**src/rtl/sync_fifo.sv**
```systemverilog
// Single-clock FIFO of 2**DEPTH words with a registered read port, registered
// status flags and sticky overflow/underflow error flags.
module sync_fifo #(
   parameter int WIDTH = 11,
   parameter int DEPTH = 7
) (
   input  logic             clk,
   input  logic             reset,
   input  logic [WIDTH-1:0] data_in,
   input  logic             push,
   input  logic             pop,
   output logic [WIDTH-1:0] q,
   output logic             q_valid,
   output logic             full,
   output logic             empty,
   output logic [DEPTH:0]   count,
   output logic             overflow,
   output logic             underflow
);

   localparam int CAP = 2 ** DEPTH;

   logic [WIDTH-1:0] r_mem [CAP];
   logic [DEPTH-1:0] r_wr_ptr;
   logic [DEPTH-1:0] r_rd_ptr;
   logic [DEPTH:0]   r_count;
   logic             r_full;
   logic             r_empty;
   logic [WIDTH-1:0] r_q;
   logic             r_q_valid;
   logic             r_overflow;
   logic             r_underflow;
   logic             r_armed;

   logic             w_push_ok;
   logic             w_pop_ok;
   logic [DEPTH:0]   w_count_nxt;

   // r_armed keeps the first edge after reset release from accepting traffic.
   assign w_push_ok = r_armed & push & (~r_full | pop);
   assign w_pop_ok  = r_armed & pop & ~r_empty;

   always_comb begin
      w_count_nxt = r_count;
      case ({w_push_ok, w_pop_ok})
         2'b10:   w_count_nxt = r_count + (DEPTH+1)'(1);
         2'b01:   w_count_nxt = r_count - (DEPTH+1)'(1);
         default: w_count_nxt = r_count;
      endcase
   end

   // Storage is deliberately left out of reset; empty hides stale contents.
   always_ff @(posedge clk) begin
      if (w_push_ok) begin
         r_mem[r_wr_ptr] <= data_in;
      end
   end

   always_ff @(posedge clk or posedge reset) begin
      if (reset) begin
         r_wr_ptr    <= '0;
         r_rd_ptr    <= '0;
         r_count     <= '0;
         r_full      <= 1'b0;
         r_empty     <= 1'b1;
         r_q         <= '0;
         r_q_valid   <= 1'b0;
         r_overflow  <= 1'b0;
         r_underflow <= 1'b0;
         r_armed     <= 1'b0;
      end else begin
         r_armed   <= 1'b1;
         r_q_valid <= w_pop_ok;
         if (w_push_ok) begin
            r_wr_ptr <= r_wr_ptr + DEPTH'(1);
         end
         if (w_pop_ok) begin
            r_rd_ptr <= r_rd_ptr + DEPTH'(1);
            r_q      <= r_mem[r_rd_ptr];
         end
         // Only a count of exactly 2**DEPTH sets the top bit.
         r_count <= w_count_nxt;
         r_full  <= w_count_nxt[DEPTH];
         r_empty <= (w_count_nxt == '0);
         if (r_armed && push && r_full && !pop) begin
            r_overflow <= 1'b1;
         end
         if (r_armed && pop && r_empty) begin
            r_underflow <= 1'b1;
         end
      end
   end

   assign q         = r_q;
   assign q_valid   = r_q_valid;
   assign full      = r_full;
   assign empty     = r_empty;
   assign count     = r_count;
   assign overflow  = r_overflow;
   assign underflow = r_underflow;

endmodule

```
**config.mk**
```make
export PLATFORM = asap7
export DESIGN_NAME = sync_fifo
export DESIGN_NICKNAME = d
export VERILOG_FILES = /design/src/rtl/sync_fifo.sv
export SDC_FILE = /design/constraint.sdc
export NUM_CORES = 2
export LEC_CHECK = 0
export BUFFER_PORTS_ARGS = -buffer_cell BUFx2_ASAP7_75t_R
export CORE_MARGIN = 1.5
export CORE_UTILIZATION = 55
export CORNER = TC
export CTS_BUF_LIST = BUFx16f_ASAP7_75t_R
export DETAILED_ROUTE_END_ITERATION = 8
export PLACE_DENSITY = 0.73
export RECOVER_POWER = 50
export SYNTH_ARGS = -nofsm -noshare
export SYNTH_HDL_FRONTEND = slang
export SYNTH_SLANG_ARGS = --single-unit
```
**constraint.sdc**
```tcl
# times in ps, capacitances in fF
create_clock -name clk -period 450 [get_ports clk]
set_input_delay 90 -clock clk [delete_from_list [all_inputs] [get_ports clk]]
set_output_delay 90 -clock clk [all_outputs]
set_load 5 [all_outputs]
```
Yosys cells after proc, flatten, opt, wreduce, memory -nomap -nowiden. Memories as Yosys holds them, arrays and structs flattened. A register that Yosys moved wholly into a read port is not among the register bits. Cells that the tools add are included.

$add $sub $neg: 4. Equal/unequal tests: 2. Mux-type cells: 3. Bitwise logic cells: 7. Reduce and logical (&&, ||, !) cells: 7.

Operator list (number): 8-bit one-hot mux with 2 select lines (1); 7-bit by 1-bit adder with 7-bit output, second input constant (2); 8-bit by 1-bit adder with 8-bit output, second input constant (1); 8-bit logical NOT (1); 8-bit by 1-bit subtractor with 8-bit output, second input constant (1); 1-bit logical AND (5); 1-bit AND (4); 2-bit by 1-bit equality test with 1-bit output, second input constant (1); 2-bit equality test, second input constant (1); 1-bit two-way mux (2); 1-bit inverter (2); 1-bit logical NOT (1); 1-bit OR (1).

Flip-flop bits (word level): 28. Memory bits (writable): 1408. Bits of input ports: 15. Output and inout port bits: 24. Word-level logic and storage cells: 33. Memories kept: 1.

Memories: r_mem (words 128, bits a word 11, rd ports 1, clocked after memory_dff 1, wr ports 1, line 23) `logic [WIDTH-1:0] r_mem [CAP];`.

Logic depth before layout (Yosys ltp).
Word-level depth: 6. Gate-level depth with buffers: 12.

Worst setup path after synthesis. No wires, ideal clock.

Kind: in2reg. Start: input pop. End: register r_empty, in the netlist empty. Library setup time: 24.2 ps. Arrival time: 372.0 ps. Required time: 425.8 ps. Setup slack: 53.8 ps. Cell stages on the path: 10. Path buffers: 0. Cells stage by stage: INVx1 > OR4x1 > INVx1 > FAx1 > INVx1 > AND3x1 > AO21x1 > XNOR2x2 > AND4x1 > AND5x1.

Longest elaborated chain between the ends: 5. Elaborated cells between the ends (all ways): 8. Those cells by class: 2 x eq/ne; 1 x mux; 4 x bitwise; 1 x reduce/logical.

RTL lines: from (decl) (line 11) `input logic pop,`; 1-bit AND / 1-bit OR (equally long branches) (line 41, 40); 1-bit AND, on equally long branches (line 41, 40); 2-bit by 1-bit equality test with 1-bit output / 2-bit equality test (equally long branches) (line 45) `case ({w_push_ok, w_pop_ok})`; 8-bit one-hot mux with 2 select lines (*) (line 45); 8-bit logical NOT (*) (line 84) `r_empty <= (w_count_nxt == '0);`; to (signal assigned) (line 84); to (decl) (line 28) `logic r_empty;`.

Every way passes the cells marked *; elsewhere a longest branch is shown, timed or not. A chain may end at the register's enable or synchronous reset.

==> results.md <==
* Die ar. at 2010 µm²
* Top Family by Delay on Critical Path: compound AO/OA/AOI/OAI gates
* Unrepaired setup endpoints after global routing: no
* TritonCTS clock tree: done
* Final wirelength at approximately 22000 µm
* WP data required at 540 ps
* Final setup margin at -27.2 ps
* Most frequent cells in the layout: AO21x1, DFFHQNx1, NOR2x1, NAND2x1, INVx1
* Most used cell along the critical path: OR3x1
* Syn Area/Cell at approximately 0.13 µm²
* Share of layout cells above drive strength 1 at between 10% and 20%
* Antenna cell count at 0
* Initial core utilization at between 50% and 60%
* Post-synthesis cell count at between 7000 and 8000
* FF+latch area at approximately 420 µm²
* Root buf cell: BUFx16f
* Worst Hold Class: input port to register
* Crit path buffers/inverters at 1
* Status: finished, violations left
* Synthesized-area fraction occupied by adder cells at 0.0212%
* Dpl hpwl at 13800 µm
* Number of global-route vias before repair at 55500
* Clock insertion delay at the later pin of the skew report at slightly below 100 ps
* Worst-path clk slew at 17 ps
* Pin count of the biggest net entering global routing at around 150
* Port bufs at 38
* # IOs at 39
* Antenna viol nets, final at 0
* Worst slew margin at -17.0%
* M3 WL post-DR at between 10000 and 15000 µm
* Failing checks: max-slew violations, negative setup slack
* Worst Max-Slew Pin Slew at roughly 370 ps
* Area growth, synth to finish at 1.62%
* Multi-input logic area at ~460 µm²
* Max-cap violation count at 0
* Core ar. at ~1700 µm²
* Fmax at between 2 and 2.5 GHz
* GP Congestion at between 0.5 and 0.6
* Crit end category: register
* Count of different cell masters after synthesis at 39
* Lkg Pwr at between 0.8 and 0.9 µW
* Gr usage total at between 10% and 20%
* Dominant combinational cell family by area after synthesis: simple AND/OR/NAND/NOR gates
* CP Max Fanout at between 100 and 150
* Clock period minus worst slack at 477 ps
* Simple-Gate Fraction of Synth Area at about a quarter
* Yosys reg bits at 1446
* XOR/XNOR Fraction of Synth Area at less than 1%
* Setup CP Type: register to register
* GRT Residual Overflow at 0
* Final nets at ~7300
* Crit path max-delay cell type: OA211x2
* Commonest non-fill, non-tap cell in the layout: AO21x1
* Cts bufs inserted at 77
* Top_reg_cell synth: DFFHQNx1
* Detailed-route via count at approximately 65000
* Post-synthesis sequential area ratio at ~44%
* Crit-path cells: BUFx10 > OA211x2 > OR3x1 > AND3x1 > OR3x1 > AND4x1 > AO221x1
* Max incr delay on CP at between 100 and 150 ps
* DP Worst Slack at 26.1 ps
* M2 wire length at around 8400 µm
* TritonCTS Sinks at between 1000 and 1500
* Overall die height at about 45 µm
* Final Slew Violations at 39
* Clock buffer depth at 3
* # DRC at 0
* Row Count at approximately 150
* Crit start category: register
* Asr flop ratio synth at 2.63%
* Final setup TNS at -52.9 ps
* Final worst-path cycle share at 106%
* Setup violations, final at 6
* CP arrival at ~570 ps
* Max VDD drop at about 8.2 mV
* Worst Clk Skew at 15.0 ps
* First-pass GRT wire length at about 32000 µm
* Compound-Gate Fraction of Synth Area at a little under a quarter
* H-Tree Depth at 3
* M4 wire len at approximately 2700 µm
* 1st-iter DRT viols at approximately 1700
* Drt via density at approximately 8.4
* Mapped cell area at about 970 µm²
* DRT Pass-1 Iters at 5
* Die X at ~45 µm
* Fin. Hold Viols at 0
* Power Dens Cells at 17200 nW/µm²
* WL per Instance at about 2.8 µm
* Filler Cells Inserted at around 8700
* Warnings from Yosys at 1
[worst register-to-register path: stages (launching register included)]
cell	delay, ps
DFFASRHQNx1	94
BUFx10	57
OA211x2	182
OR3x1	36
AND3x1	20
OR3x1	29
AND4x1	23
AO221x1	33
[cell type report]
cell class | instances | share of cell area, %
Multi-Input combinational cell | 4941 | 47.0
Sequential cell | 1446 | 43.3
Clock buffer | 84 | 2.75
Timing Repair Buffer | 253 | 2.73
Inverter | 542 | 2.43
Tap cell | 386 | 1.15
Clock inverter | 54 | 0.436
Tie cell | 39 | 0.174
[worst paths after layout]
check / cells past startpoint / to / slack [ps] / start
setup / recovery: 7 / q[9] / -27 / r_rd_ptr[1]
min in group asynchronous: 2 / underflow / 79 / reset
hold reg to reg: 1 / underflow / 56 / underflow
hold / removal: 3 / overflow / 19 / pop
setup reg to reg: 7 / q[9] / -27 / r_rd_ptr[1]
max in group asynchronous: 2 / empty / 240 / reset
[through the flow]
step | total power, µW | instance area (µm²) | hold slack (ps) | utilization (%) | cells
finish | 16800 | 981 | 19.2 | 56.4 | 7745
global route | 17300 | 981 | 14.5 | 56.4 | 7745
CTS | 16800 | 983 | 3.16 | 56.5 | 7745
detailed placement | 14200 | 952 | 56.0 | 54.7 | 7606
global placement | 14100 | 952 | 55.8 | 54.7 | 7606
floorplan | 13200 | 967 | 53.5 | - | 7665
[timing repair]
| item | 4_1_cts | 5_1_grt |
|---|---|---|
| gates resized for setup | 0 | 0 |
| setup buffers | 0 | 0 |
| hold buffers | 1 | 0 |
| endpoints found under the hold margin | 1 | 0 |
| endpoints found under the setup margin | 0 | 7 |
[registers in the layout, summed over array words and instances (netlist names)]
name and count:
count 8, empty 1, overflow 1, q 11
q_valid 1, r_armed 1, r_mem 1408, r_rd_ptr 7
r_wr_ptr 7, underflow 1
[layer usage]
layer	part of all wire (%)	GRT usage (%)	up-vias
M1	-	-	24500
M2	38	31.2	35900
M3	48	25.9	4040
M4	12	2.95	262
M5	1.9	1.72	0
M6	0	0	0
M7	0	0	-
[where the power goes]
group | switching (µW) | internal (µW) | leakage (µW)
Sequential | 1050 | 6290 | 0.311
Combinational | 3350 | 3440 | 0.501
Clock | 1380 | 1330 | 0.0471
[Yosys cell counts (26+ instances only)]
| library cell | instances | area share, % |
|---|---|---|
| OA211x2 | 489 | 5.9 |
| INVx1 | 539 | 2.4 |
| AND2x2 | 111 | 1.0 |
| NOR2x1 | 1402 | 13 |
| BUFx3 | 81 | 0.73 |
| AND4x1 | 26 | 0.27 |
| OR2x2 | 26 | 0.24 |
| OR5x1 | 50 | 0.60 |
| DFFASRHQNx1 | 38 | 1.5 |
| OR4x1 | 43 | 0.45 |
| AO33x2 | 97 | 1.5 |
| OAI21x1 | 29 | 0.35 |
| OR3x1 | 74 | 0.67 |
| BUFx4f | 28 | 0.34 |
| NAND2x1 | 887 | 8.0 |
| BUFx2 | 577 | 4.4 |
| AO21x1 | 1498 | 14 |
| OA21x2 | 46 | 0.49 |
| DFFHQNx1 | 1408 | 43 |
| AND3x1 | 67 | 0.61 |
[kinds of logic (layout without fill, tap and decap cells)]
| kind of cell | count (synthesis) | count (layout) |
|---|---|---|
| buffers and inverters | 1239 | 933 |
| DFF | 1446 | 1446 |
| xor gates and xnor gates | 19 | 19 |
| other | 1 | 39 |
| adders and majority gates | 1 | 1 |
| and+or+nand+nor | 2713 | 2713 |
| AOI/OAI and AO/OA | 2208 | 2208 |
No activity file was read; power rests on OpenSTA's default activity.
